## config.mk

```make
export PLATFORM = asap7
export DESIGN_NAME = bus_arbiter
export DESIGN_NICKNAME = d
export VERILOG_FILES = /design/src/rtl/v30mz_pkg.sv /design/src/rtl/bus_lane_steer.sv /design/src/rtl/bus_arbiter.sv
export SDC_FILE = /design/constraint.sdc
export NUM_CORES = 1
export LEC_CHECK = 0
export BUFFER_PORTS_ARGS = -buffer_cell BUFx2_ASAP7_75t_R
export CAP_MARGIN = 20
export CORE_MARGIN = 0.5
export CORE_UTILIZATION = 55
export CORNER = TC
export CTS_BUF_LIST = BUFx16f_ASAP7_75t_R
export CTS_CLUSTER_DIAMETER = 5
export DETAILED_ROUTE_END_ITERATION = 7
export PLACE_DENSITY = 0.83
export SYNTH_ARGS = -nofsm -noshare
export SYNTH_HDL_FRONTEND = slang
export SYNTH_SLANG_ARGS = --single-unit
```

## constraint.sdc

```tcl
# times in ps, capacitances in fF
create_clock -name clk -period 430 [get_ports clk]
set_clock_uncertainty 5 [all_clocks]
set_input_delay 43 -clock clk [delete_from_list [all_inputs] [get_ports clk]]
set_output_delay 43 -clock clk [all_outputs]
set_load 0.5 [all_outputs]
```

## src/rtl/v30mz_pkg.sv

```systemverilog
// Shared types for the v30mz bus control unit: EU bus commands, bus status
// codes and the bus arbiter state encoding.
package v30mz_pkg;

    typedef enum logic [1:0] {
        CMD_IDLE  = 2'd0,
        CMD_READ  = 2'd1,
        CMD_WRITE = 2'd2
    } bus_command_t;

    typedef logic [3:0] bus_status_t;

    localparam bus_status_t BS_IDLE  = 4'hF;
    localparam bus_status_t BS_FETCH = 4'b1000;
    localparam bus_status_t BS_READ  = 4'b1001;
    localparam bus_status_t BS_WRITE = 4'b1010;

    typedef enum logic [1:0] {
        ST_IDLE,
        ST_PF_CYC,
        ST_EU_CYC,
        ST_EU_HI
    } bau_state_t;

endpackage

```

## src/rtl/bus_lane_steer.sv

```systemverilog
// Byte-lane steering for the 16-bit bus: lane enables, write replication and
// right-justification of read data.
module bus_lane_steer (
    input  logic        i_lane,
    input  logic        i_word,
    input  logic [15:0] i_wdata,
    input  logic [15:0] i_rdata,
    output logic [1:0]  o_ben,
    output logic [15:0] o_wdata,
    output logic [15:0] o_rdata
);

    always_comb begin
        o_ben   = 2'b00;
        o_wdata = 16'h0000;
        o_rdata = 16'h0000;
        if (i_word) begin
            o_ben   = 2'b11;
            o_wdata = i_wdata;
            o_rdata = i_rdata;
        end else begin
            // A byte write drives both lanes so the memory picks whichever is enabled.
            o_ben   = i_lane ? 2'b10 : 2'b01;
            o_wdata = {i_wdata[7:0], i_wdata[7:0]};
            o_rdata = {8'h00, (i_lane ? i_rdata[15:8] : i_rdata[7:0])};
        end
    end

endmodule

```

## src/rtl/bus_arbiter.sv

```systemverilog
// Shares the external 16-bit bus between prefetch and the execution unit,
// splitting odd EU words into two byte cycles and dropping flushed fetches.
module bus_arbiter
    import v30mz_pkg::*;
#(
    parameter int ADDR_W = 20
) (
    input  logic              clk,
    input  logic              reset,
    input  logic              pf_req,
    input  logic [ADDR_W-1:0] pf_addr,
    output logic              pf_done,
    output logic [15:0]       pf_data,
    output logic              pf_byte,
    input  logic              flush,
    input  logic [1:0]        eu_cmd,
    input  logic [ADDR_W-1:0] eu_addr,
    input  logic              eu_word,
    input  logic [15:0]       eu_wdata,
    output logic              eu_done,
    output logic [15:0]       eu_rdata,
    output logic [ADDR_W-1:0] address_out,
    output logic [1:0]        bus_ben,
    output logic [15:0]       data_out,
    input  logic [15:0]       data_in,
    input  logic              readyb,
    output logic [3:0]        bus_status,
    output logic [1:0]        o_dbg_state
);

    bau_state_t        r_state;
    logic [ADDR_W-1:0] r_address;
    logic [1:0]        r_ben;
    logic [15:0]       r_data_out;
    bus_status_t       r_status;
    logic              r_lane;
    logic              r_word;
    logic              r_split;
    logic [7:0]        r_lo;
    logic [7:0]        r_wr_hi;
    logic              r_discard;
    logic              r_pf_done;
    logic [15:0]       r_pf_data;
    logic              r_pf_byte;
    logic              r_eu_done;
    logic [15:0]       r_eu_rdata;

    logic              w_idle;
    logic              w_st_lane;
    logic              w_st_word;
    logic [1:0]        w_st_ben;
    logic [15:0]       w_st_wdata;
    logic [15:0]       w_st_rdata;
    logic              w_pf_kill;

    // The steer serves the write path when launching from IDLE and the read path at completion.
    assign w_idle    = (r_state == ST_IDLE);
    assign w_st_lane = w_idle ? eu_addr[0] : r_lane;
    assign w_st_word = w_idle ? (eu_word & ~eu_addr[0]) : r_word;
    assign w_pf_kill = r_discard | flush;

    bus_lane_steer u_steer (
        .i_lane  (w_st_lane),
        .i_word  (w_st_word),
        .i_wdata (eu_wdata),
        .i_rdata (data_in),
        .o_ben   (w_st_ben),
        .o_wdata (w_st_wdata),
        .o_rdata (w_st_rdata)
    );

    always_ff @(posedge clk) begin
        if (reset) begin
            r_state    <= ST_IDLE;
            r_address  <= '0;
            r_ben      <= 2'b00;
            r_data_out <= 16'h0000;
            r_status   <= BS_IDLE;
            r_lane     <= 1'b0;
            r_word     <= 1'b0;
            r_split    <= 1'b0;
            r_lo       <= 8'h00;
            r_wr_hi    <= 8'h00;
            r_discard  <= 1'b0;
            r_pf_done  <= 1'b0;
            r_pf_data  <= 16'h0000;
            r_pf_byte  <= 1'b0;
            r_eu_done  <= 1'b0;
            r_eu_rdata <= 16'h0000;
        end else begin
            r_pf_done <= 1'b0;
            r_pf_byte <= 1'b0;
            r_eu_done <= 1'b0;
            case (r_state)
                ST_IDLE: begin
                    // eu_cmd is still held while eu_done pulses; do not restart that access.
                    if (eu_cmd != CMD_IDLE && !r_eu_done) begin
                        r_state    <= ST_EU_CYC;
                        r_address  <= eu_addr;
                        r_ben      <= w_st_ben;
                        r_data_out <= w_st_wdata;
                        r_status   <= (eu_cmd == CMD_WRITE) ? BS_WRITE : BS_READ;
                        r_lane     <= eu_addr[0];
                        r_word     <= eu_word & ~eu_addr[0];
                        r_split    <= eu_word & eu_addr[0];
                        r_wr_hi    <= eu_wdata[15:8];
                    end else if (pf_req && !flush) begin
                        r_state   <= ST_PF_CYC;
                        r_address <= pf_addr;
                        r_ben     <= pf_addr[0] ? 2'b10 : 2'b11;
                        r_status  <= BS_FETCH;
                        r_lane    <= pf_addr[0];
                    end
                end
                ST_PF_CYC: begin
                    if (!readyb) begin
                        r_state   <= ST_IDLE;
                        r_status  <= BS_IDLE;
                        r_ben     <= 2'b00;
                        r_pf_data <= data_in;
                        r_pf_done <= ~w_pf_kill;
                        r_pf_byte <= r_lane & ~w_pf_kill;
                        r_discard <= 1'b0;
                    end else if (flush) begin
                        r_discard <= 1'b1;
                    end
                end
                ST_EU_CYC: begin
                    if (!readyb) begin
                        if (r_split) begin
                            r_state    <= ST_EU_HI;
                            r_address  <= r_address + ADDR_W'(1);
                            r_ben      <= 2'b01;
                            r_data_out <= {r_wr_hi, r_wr_hi};
                            r_lo       <= data_in[15:8];
                            r_split    <= 1'b0;
                        end else begin
                            r_state    <= ST_IDLE;
                            r_status   <= BS_IDLE;
                            r_ben      <= 2'b00;
                            r_eu_rdata <= w_st_rdata;
                            r_eu_done  <= 1'b1;
                        end
                    end
                end
                ST_EU_HI: begin
                    if (!readyb) begin
                        r_state    <= ST_IDLE;
                        r_status   <= BS_IDLE;
                        r_ben      <= 2'b00;
                        r_eu_rdata <= {data_in[7:0], r_lo};
                        r_eu_done  <= 1'b1;
                    end
                end
                default: begin
                    r_state  <= ST_IDLE;
                    r_status <= BS_IDLE;
                    r_ben    <= 2'b00;
                end
            endcase
        end
    end

    // A flush arriving in the pulse clock still suppresses the stale fetch.
    assign pf_done     = r_pf_done & ~flush;
    assign pf_data     = r_pf_data;
    assign pf_byte     = r_pf_byte;
    assign eu_done     = r_eu_done;
    assign eu_rdata    = r_eu_rdata;
    assign address_out = r_address;
    assign bus_ben     = r_ben;
    assign data_out    = r_data_out;
    assign bus_status  = r_status;
    assign o_dbg_state = r_state;

endmodule

```

==> results of run 1 <==
-- worst reg2reg max path: cells and delay by family (launching register included) --
family                 cells  stage delay [ps]
buffers and inverters      2              124
and+or+nand+nor            2              115
DFF                        1               86
AOI/OAI and AO/OA          2               30
-- registers in the layout, summed over array words and instances (netlist names), 3 cells and up --
name	cells
eu_rdata	16
pf_data	16
address_out	20
r_lo	8
data_out	16
r_wr_hi	8
bus_status	3
-- synth_stat cells --
library cell | count | area [um^2]
BUFx2 | 44 | 3.21
OAI21x1 | 18 | 2.10
AND2x2 | 32 | 2.80
AND3x1 | 8 | 0.700
AOI221x1 | 3 | 0.612
AOI21x1 | 5 | 0.583
OR3x1 | 16 | 1.40
DFFHQNx1 | 98 | 28.6
OR4x1 | 13 | 1.33
BUFx6f | 1 | 0.146
NAND3x1 | 1 | 0.160
OA31x2 | 2 | 0.437
AO31x2 | 1 | 0.233
OA33x2 | 1 | 0.146
NAND2x1 | 68 | 5.95
OA211x2 | 78 | 9.10
TIEHIx1 | 1 | 0.0437
AOI211x1 | 11 | 1.92
OR2x2 | 19 | 1.66
AO21x1 | 40 | 3.50
AOI22x1 | 1 | 0.146
NOR2x1 | 10 | 0.875
AO32x1 | 14 | 1.63
AND4x1 | 3 | 0.306
BUFx3 | 4 | 0.350
OA21x2 | 42 | 4.29
AO221x1 | 14 | 2.04
OA22x2 | 1 | 0.146
OR5x1 | 3 | 0.350
OA221x2 | 1 | 0.233
INVx1 | 88 | 3.85
-- power groups by stage --
stage	Sequential, mW	Clock (mW)	Combinational [mW]
5_1_grt	0.472	0.272	0.577
4_1_cts	0.468	0.263	0.550
6_report	0.468	0.262	0.551
2_1_floorplan	0.460	0	0.448
3_5_place_dp	0.475	0	0.547
3_3_place_gp	0.473	0	0.540
-- through the flow --
stage	setup WS [ps]	hold WS, ps
3_5_place_dp	57.0	54.4
2_1_floorplan	140	48.0
3_3_place_gp	66.0	53.9
6_report	51.7	23.1
4_1_cts	52.0	22.8
5_1_grt	30.8	22.8
-- logic make-up (layout without fill, tap and decap cells) --
| logic type | count (synthesis) | count (layout) |
|---|---|---|
| AO/OA/AOI/OAI | 232 | 232 |
| AND/OR/NAND/NOR | 173 | 173 |
| buffers and inverters | 137 | 273 |
| flip-flops | 98 | 98 |
| other | 1 | 1 |
-- layer usage --
layer  vias to the layer above  routed length (um)  GRT usage  part of all wire
M1                        2508                   -          -                 -
M2                        3362                 622      0.292              0.36
M3                         558                 812      0.242              0.47
M4                          98                 229     0.0391              0.13
M5                           0                  65     0.0440             0.038
M6                           0                   0          0                 0
M7                           -                   0          0                 0
-- final timing paths --
path,start,to,cells past startpoint
worst min-delay path,eu_wdata[15],r_wr_hi[7],2
worst max-delay path,o_dbg_state[1],address_out[1],6
worst min register to register,bus_ben[0],bus_ben[0],1
worst max register to register,o_dbg_state[1],address_out[1],6
-- cell type report --
class                   instances  share of cell area
clock inverters                 7             0.00792
multi-input cells             405               0.454
repair buffers                169               0.134
inverters                      88              0.0412
flip-flops and latches         98               0.304
tie cells                       1            0.000466
well taps                      88              0.0273
clock buffers                   9              0.0308
==> impl_results.md, run 1 <==
* Residual DRC at 0
* TritonCTS Buffers at 9
* Peak VDD IR at 4.47 mV
* Clock-pin transition on the worst setup and hold timing paths at 13 ps
* Die Wd at 13.0 um
* Fin area at 93.9 um^2
* Routed len/inst at 2.00 um
* Via count at 6526
* DR vias/cell at 7.54
* Fin cells at 865
* RSZ-0062 raised after global routing: no
* Synthesized-area fraction occupied by adder cells at 0
* Gate power share at 0.430
* Clock tree buffer depth at 2
* Inst Count DP at 849
* Max cap viols at 0
* Routed Antenna Nets at 0
* CP Max Fanout at 26
* Syn_area_per_cell at 0.123 um^2
* Most frequent cells in the layout: 157 x BUFx2, 98 x DFFHQNx1, 87 x INVx1
* Total Wirelength at 1730 um
* Crit. End Element: flop
* Pre-antenna DRT Iters at 4
* Crit-path max cell delay at 86 ps
* CTS sink count at 98
* Syn Inst Count at 641
* Final Hold Vio Count at 0
* Yosys warns at 1
* Share of layout cells above drive strength 1 at 0.467
* Worst path cell trace: INVx1 -> NAND2x1 -> BUFx3 -> OR3x1 -> OAI21x1 -> AOI221x1
* Tot Pwr at 1.28 mW
* Final number of max-transition violations at 0
* Footprint of the multi-input gates at 42.6 um^2
* Final setup TNS at 0 ps
* #FFs+latches synth at 98
* Synth Cell Area at 78.8 um^2
* Status: complete, no violations
* Fin crit period at 378 ps
* Worst endpoint required time at 454 ps
* Skew-Pair Late Insertion Delay at 49 ps
* CTS H-tree depth at 3
* Yosys cell types at 31
* CTS tree: built
* Setup violators final at 0
* Postcts setup bufs at 0
* Fmax at 2640 MHz
* Largest net degree at the start of global routing at 41
* R2r setup slk at 52 ps
* Global-route wire length before repair at 2740 um
* Layout fillers at 729
* Cell family with most CP delay: buffers and inverters
* Most common cell after layout, fill and taps aside: BUFx2
* CP max-delay cell: DFFHQNx1
* Post-Route Utilization at 0.665
* IO Count at 159
* Compound-Gate Fraction of Synth Area at 0.344
* Register area at 28.6 um^2
* Seq pwr share at 0.365
* Largest family of logic cells by synthesized area: compound AO/OA/AOI/OAI gates
* Post-synthesis sequential area ratio at 0.363
* LEAKAGE at 81.9 nW
* Root Buffer: BUFx16f
* Internal power at 0.831 mW
* Post-synthesis xor/xnor area fraction at 0
* Number of global-route vias before repair at 6001
* Switching share of total power at 0.352
* Final layout net count at 852
* P_sw at 0.450 mW
* Post-DP Area at 90.3 um^2
* Total die area at 168 um^2
* Post-synthesis simple-gate area fraction at 0.197
* CTS resizes at 0
* Crit start category: flop
* Antenna fix cells at 0
* Pwr dens at 13600 nW/um^2
* Syn-to-layout area delta at 19.1%
* Final Wtd Congestion at 0.558
* DP Wirelength at 1240 um
* Core ar. at 141 um^2
* Max-slew headroom at 0.532
* Overall Global Routing Usage at 0.126
* Initial core utilization at 0.558
* Gr ovfl total at 0
* CP bufs+invs at 2
* Worst-margin pin slew at 150 ps
* CP Class: flop to flop
* # hold bufs at CTS at 0
* Min-Delay Path Class: input pin to flop
* Crit path DAT at 402 ps
* IO Port Bufs at 157
* Die Y at 13.0 um
* Period Utilization, post-route at 0.880
* Synthesized net count at 721
* Row cnt at 44
* Detailed router's first-iteration violation count at 159
* Clock share of power at 0.205
(Power assumes the default switching activity.)
==> run 2, diff against run 1 <==
Settings changed: CELL_PAD_IN_SITES_DETAIL_PLACEMENT from default to 1, CELL_PAD_IN_SITES_GLOBAL_PLACEMENT from default to 1, CORE_UTILIZATION 55 to 45, PLACE_DENSITY 0.83 to default, PLACE_DENSITY_LB_ADDON from default to 0.1.
==> run 2 against run 1 <==
  * Routed wire length increased by 9.3%
  * Register-to-register slack worse by 13 ps
  * Global-route usage decreased by 1.1 points
  * Final cell count grew 0.81%
  * Worst hold slack improved by 1.9 ps
  * Largest cell class unchanged
==> impl_results.md, run 2 (synthesis results as in run 1) <==
* Fmax at 2550 MHz
* Via count at 6479
* Row cnt at 48
* Clock-pin transition on the worst setup and hold timing paths at 12 ps
* CTS resizes at 0
* CTS H-tree depth at 3
* M3 Routed Length at 870 um
* Routed Antenna Nets at 0
* Worst endpoint required time at 459 ps
* Number of global-route vias before repair at 6396
* Initial core utilization at 0.462
* DP Wirelength at 1380 um
* Fin crit period at 392 ps
* Most frequent cells in the layout: 157 x BUFx2, 98 x DFFHQNx1, 88 x INVx1
* Postcts setup bufs at 0
* Setup violators final at 0
* Peak VDD IR at 3.63 mV
* Final Wtd Congestion at 0.559
* CTS sink count at 98
* DR vias/cell at 7.43
* Root Buffer: BUFx16f
* Layout fillers at 1276
* Total Wirelength at 1890 um
* Fin area at 94.0 um^2
* CP Class: flop to flop
* Final number of max-transition violations at 0
* Grt M3 use at 0.219
* Post-DP Area at 90.4 um^2
* Pre-antenna DRT Iters at 4
* CP Max Fanout at 16
* Max-slew headroom at 0.419
* Min-Delay Path Class: input pin to flop
* Crit path DAT at 421 ps
* Grt M2 use at 0.281
* Crit start category: flop
* Routed len/inst at 2.17 um
* DRT M2 WL at 773 um
* RSZ-0062 raised after global routing: no
* Most common cell after layout, fill and taps aside: BUFx2
* Residual DRC at 0
* WL M4 at 174 um
* CTS tree: built
* Share of layout cells above drive strength 1 at 0.465
* LEAKAGE at 82.1 nW
* Max cap viols at 0
* Antenna fix cells at 0
* GRT Max-Usage Layer: M2
* IO Port Bufs at 157
* Core ar. at 171 um^2
* Detailed router's first-iteration violation count at 158
* Fin cells at 872
* Skew-Pair Late Insertion Delay at 49 ps
* Final setup TNS at 0 ps
* Gr ovfl total at 0
* Overall Global Routing Usage at 0.115
* Die Y at 14.2 um
* IO Count at 159
* Final Hold Vio Count at 0
* Register area at 28.6 um^2
* Final layout net count at 852
* Global-route wire length before repair at 3000 um
* Footprint of the multi-input gates at 42.6 um^2
* Total die area at 203 um^2
* Crit. End Element: flop
* # hold bufs at CTS at 0
* Worst-margin pin slew at 186 ps
* Pwr dens at 13800 nW/um^2
* M4 usage at 0.0314
* Status: complete, no violations
* Syn-to-layout area delta at 19.2%
* Largest net degree at the start of global routing at 82
* Die Wd at 14.2 um
* Clock tree buffer depth at 2
* Max FFs per register at 20
* Tot Pwr at 1.30 mW
* Inst Count DP at 857
* TritonCTS Buffers at 9
* Period Utilization, post-route at 0.911
run 2: per-stage QoR:
step | hold slack [ps] | setup slack (ps) | util
floorplan | 48.0 | 140 | -
global placement | 54.8 | 48.0 | 0.530
detailed placement | 56.6 | 39.0 | 0.530
CTS | 22.9 | 40.7 | 0.550
global route | 23.1 | 25.1 | 0.550
finish | 25.0 | 38.4 | 0.550
run 2: per-layer routing:
layer,vias to the layer above,part of all wire
M4,101,0.092
M2,3477,0.41
M3,394,0.46
M1,2507,-
M7,-,0
M6,0,0
M5,0,0.039
run 2: worst max-delay path: stages, from the launching register on:
cell	delay, ps
DFFHQNx1	96
INVx1	71
OA33x2	69
NAND2x1	67
AND2x2	41
AO32x1	26
run 2: area by class of cell:
| class | instances | share of cell area |
|---|---|---|
| inverters | 88 | 0.0411 |
| multi-input cells | 405 | 0.454 |
| well taps | 96 | 0.0298 |
| tie cells | 1 | 0.000465 |
| flip-flops and latches | 98 | 0.304 |
| clock inverters | 5 | 0.00372 |
| repair buffers | 169 | 0.133 |
| clock buffers | 10 | 0.0341 |
run 2: worst paths after layout:
| check | start | end | slack (ps) | cells after the start |
|---|---|---|---|---|
| hold reg to reg | bus_ben[0] | bus_ben[0] | 58 | 1 |
| hold / removal | eu_wdata[15] | r_wr_hi[7] | 25 | 2 |
| setup / recovery | o_dbg_state[0] | address_out[3] | 38 | 5 |
| setup reg to reg | o_dbg_state[0] | address_out[3] | 38 | 5 |
run 2: power by group:
part / internal [mW] / switching, mW / total [mW]
logic: 0.279 / 0.277 / 0.556
clock network: 0.164 / 0.109 / 0.273
registers: 0.403 / 0.0645 / 0.467
==> run 3, diff against run 2 <==
Settings changed: CORE_ASPECT_RATIO from default to 1.2, CTS_CLUSTER_SIZE from default to 30, SYNTH_HIERARCHICAL from default to 1, SYNTH_MINIMUM_KEEP_SIZE from default to 0.
==> run 3 against run 2 <==
  * Register-to-register slack improved by 35 ps
  * First-iteration DRC count increased by 3.2%
  * Via count decreased by 4.3%
  * Combinational power increased by 4.3%
  * Area after synthesis increased by 2.3%
  * Sequential share of layout area decreased by 0.45 points
  * Critical path type unchanged
  * Critical endpoint is now address_out[16]
==> impl_results.md, run 3 <==
* Status: complete, no violations
* Worst-margin pin slew at 243 ps
* Setup ws final at 73.3 ps
* Worst endpoint required time at 467 ps
* Root Buffer: BUFx16f
* Post-synth top flop: DFFHQNx1
* Post-synthesis simple-gate area fraction at 0.241
* Largest net degree at the start of global routing at 80
* CTS resizes at 0
* Post-Route Utilization at 0.538
* CP Max Fanout at 14
* Synth async-reset ratio at 0
* DR vias/cell at 6.73
* Total die area at 207 um^2
* Detailed router's first-iteration violation count at 163
* Global-route wire length before repair at 2940 um
* Yosys warns at 33
* Yosys cell types at 36
* Top-count cell post-synth: NAND2x1
* Post-synthesis sequential area ratio at 0.354
* LEAKAGE at 84.0 nW
* Crit-path max cell delay at 96 ps
* Pwr dens at 13900 nW/um^2
* Top post-synthesis cells by count: 102 x NAND2x1, 98 x DFFHQNx1, 92 x INVx1, 90 x AO21x1, 74 x OA211x2
* Final layout net count at 890
* RSZ-0062 raised after global routing: no
* Worst hold path depth at 3
* IO Port Bufs at 157
* Synthesized-area fraction occupied by adder cells at 0
* Period Utilization, post-route at 0.829
* CTS H-tree depth at 3
* Fmax at 2800 MHz
* Routed len/inst at 1.94 um
* Clock tree buffer depth at 2
* Number of global-route vias before repair at 6410
* Tot Pwr at 1.33 mW
* Crit. End Element: flop
* Crit path DAT at 394 ps
* Clock-pin transition on the worst setup and hold timing paths at 13 ps
* Total Wirelength at 1790 um
* Worst path cell trace: OR4x2 -> OR5x1 -> OR4x1 -> OA211x2 -> OA21x2
* Synthesized net count at 770
* Syn-to-layout area delta at 18.3%
* # hold bufs at CTS at 0
* Setup violators final at 0
* Initial core utilization at 0.455
* CTS sink count at 98
* CP bufs+invs at 0
* Fin crit period at 357 ps
* Most frequent cells in the layout: 157 x BUFx2, 102 x NAND2x1, 98 x DFFHQNx1
* Die Wd at 13.2 um
* Syn Inst Count at 690
* Max-slew headroom at 0.242
* Pre-CTS worst setup slack at 80.7 ps
* Post-synthesis xor/xnor area fraction at 0
* Largest family of logic cells by synthesized area: compound AO/OA/AOI/OAI gates
* TritonCTS Buffers at 9
* Crit path depth at 5
* Gr ovfl total at 0
* Die Y at 15.7 um
* CP Class: flop to flop
* IO Count at 159
* Cell family with most CP delay: simple AND/OR/NAND/NOR gates
* Cells on worst reg2reg path at 5
* Most common cell after layout, fill and taps aside: BUFx2
* CP max-delay cell: OR5x1
* Max cap viols at 0
* Syn_area_per_cell at 0.117 um^2
* CTS tree: built
* Final Hold Vio Count at 0
* Synth top area cells: DFFHQNx1 35%, NAND2x1 11%, OA211x2 11%
* Residual DRC at 0
* Peak VDD IR at 3.44 mV
* Top cell type's share of synthesized area at 0.354
* Skew-Pair Late Insertion Delay at 48 ps
* Crit start category: flop
* Overall Global Routing Usage at 0.108
* Synth Cell Area at 80.7 um^2
* Hold WS at 20.2 ps
* Pre-antenna DRT Iters at 4
* Compound-Gate Fraction of Synth Area at 0.296
* Final setup TNS at 0 ps
* #FFs+latches synth at 98
* Via count at 6203
* DP Wirelength at 1340 um
* Postcts setup bufs at 0
* Final Wtd Congestion at 0.539
* Antenna fix cells at 0
* Routed Antenna Nets at 0
* Min-Delay Path Class: input pin to flop
* Yosys top cell by area: DFFHQNx1
* Row cnt at 54
* Core ar. at 177 um^2
* Final number of max-transition violations at 0
* Share of layout cells above drive strength 1 at 0.410
* Max FFs per register at 20
-- run 3: per-stage QoR --
stage	cell area, um^2	instances
6_report	95.4	922
5_1_grt	95.4	922
4_1_cts	95.4	922
3_5_place_dp	91.8	907
3_3_place_gp	91.8	907
2_1_floorplan	80.7	690
-- run 3: worst register-to-register path: cells and delay by family (launching register included) --
kind,cells,stage delay [ps]
AND/OR/NAND/NOR,3,216
flip-flops,1,67
AO/OA/AOI/OAI,2,62
-- run 3: routing by layer --
metal	track usage	wire (um)	up-vias
M6	0	0	0
M1	-	-	2545
M5	0.0420	85	0
M2	0.225	674	3241
M4	0.0246	111	105
M7	0	0	-
M3	0.231	916	312
-- run 3: worst paths after layout --
path	start	end	slack [ps]
max	address_out[0]	address_out[16]	73
min	flush	r_pf_done	20
max reg2reg	address_out[0]	address_out[16]	73
min reg2reg	address_out[17]	address_out[17]	59
-- run 3: area by class of cell --
type,instances,area (um^2)
clock buffer,10,3.21
clock inverter,5,0.335
fill,1362,81.8
inverter,93,4.13
multi-input combinational,438,43.3
sequential,98,28.6
tap,108,3.15
tie,1,0.0437
timing repair buffer,169,12.7
-- run 3: cells by family (layout without fill, tap and decap cells) --
group,after synthesis,count (layout)
buffers and inverters,153,277
other,1,1
DFF,98,98
AOI/OAI and AO/OA,221,221
and+or+nand+nor,217,217
-- run 3: where the power goes --
| part | leakage (nW) | switching (mW) | internal [mW] |
|---|---|---|---|
| Combinational | 56.6 | 0.285 | 0.295 |
| Sequential | 21.9 | 0.0657 | 0.410 |
| Clock | 5.45 | 0.107 | 0.163 |
| Total | 84.0 | 0.458 | 0.868 |
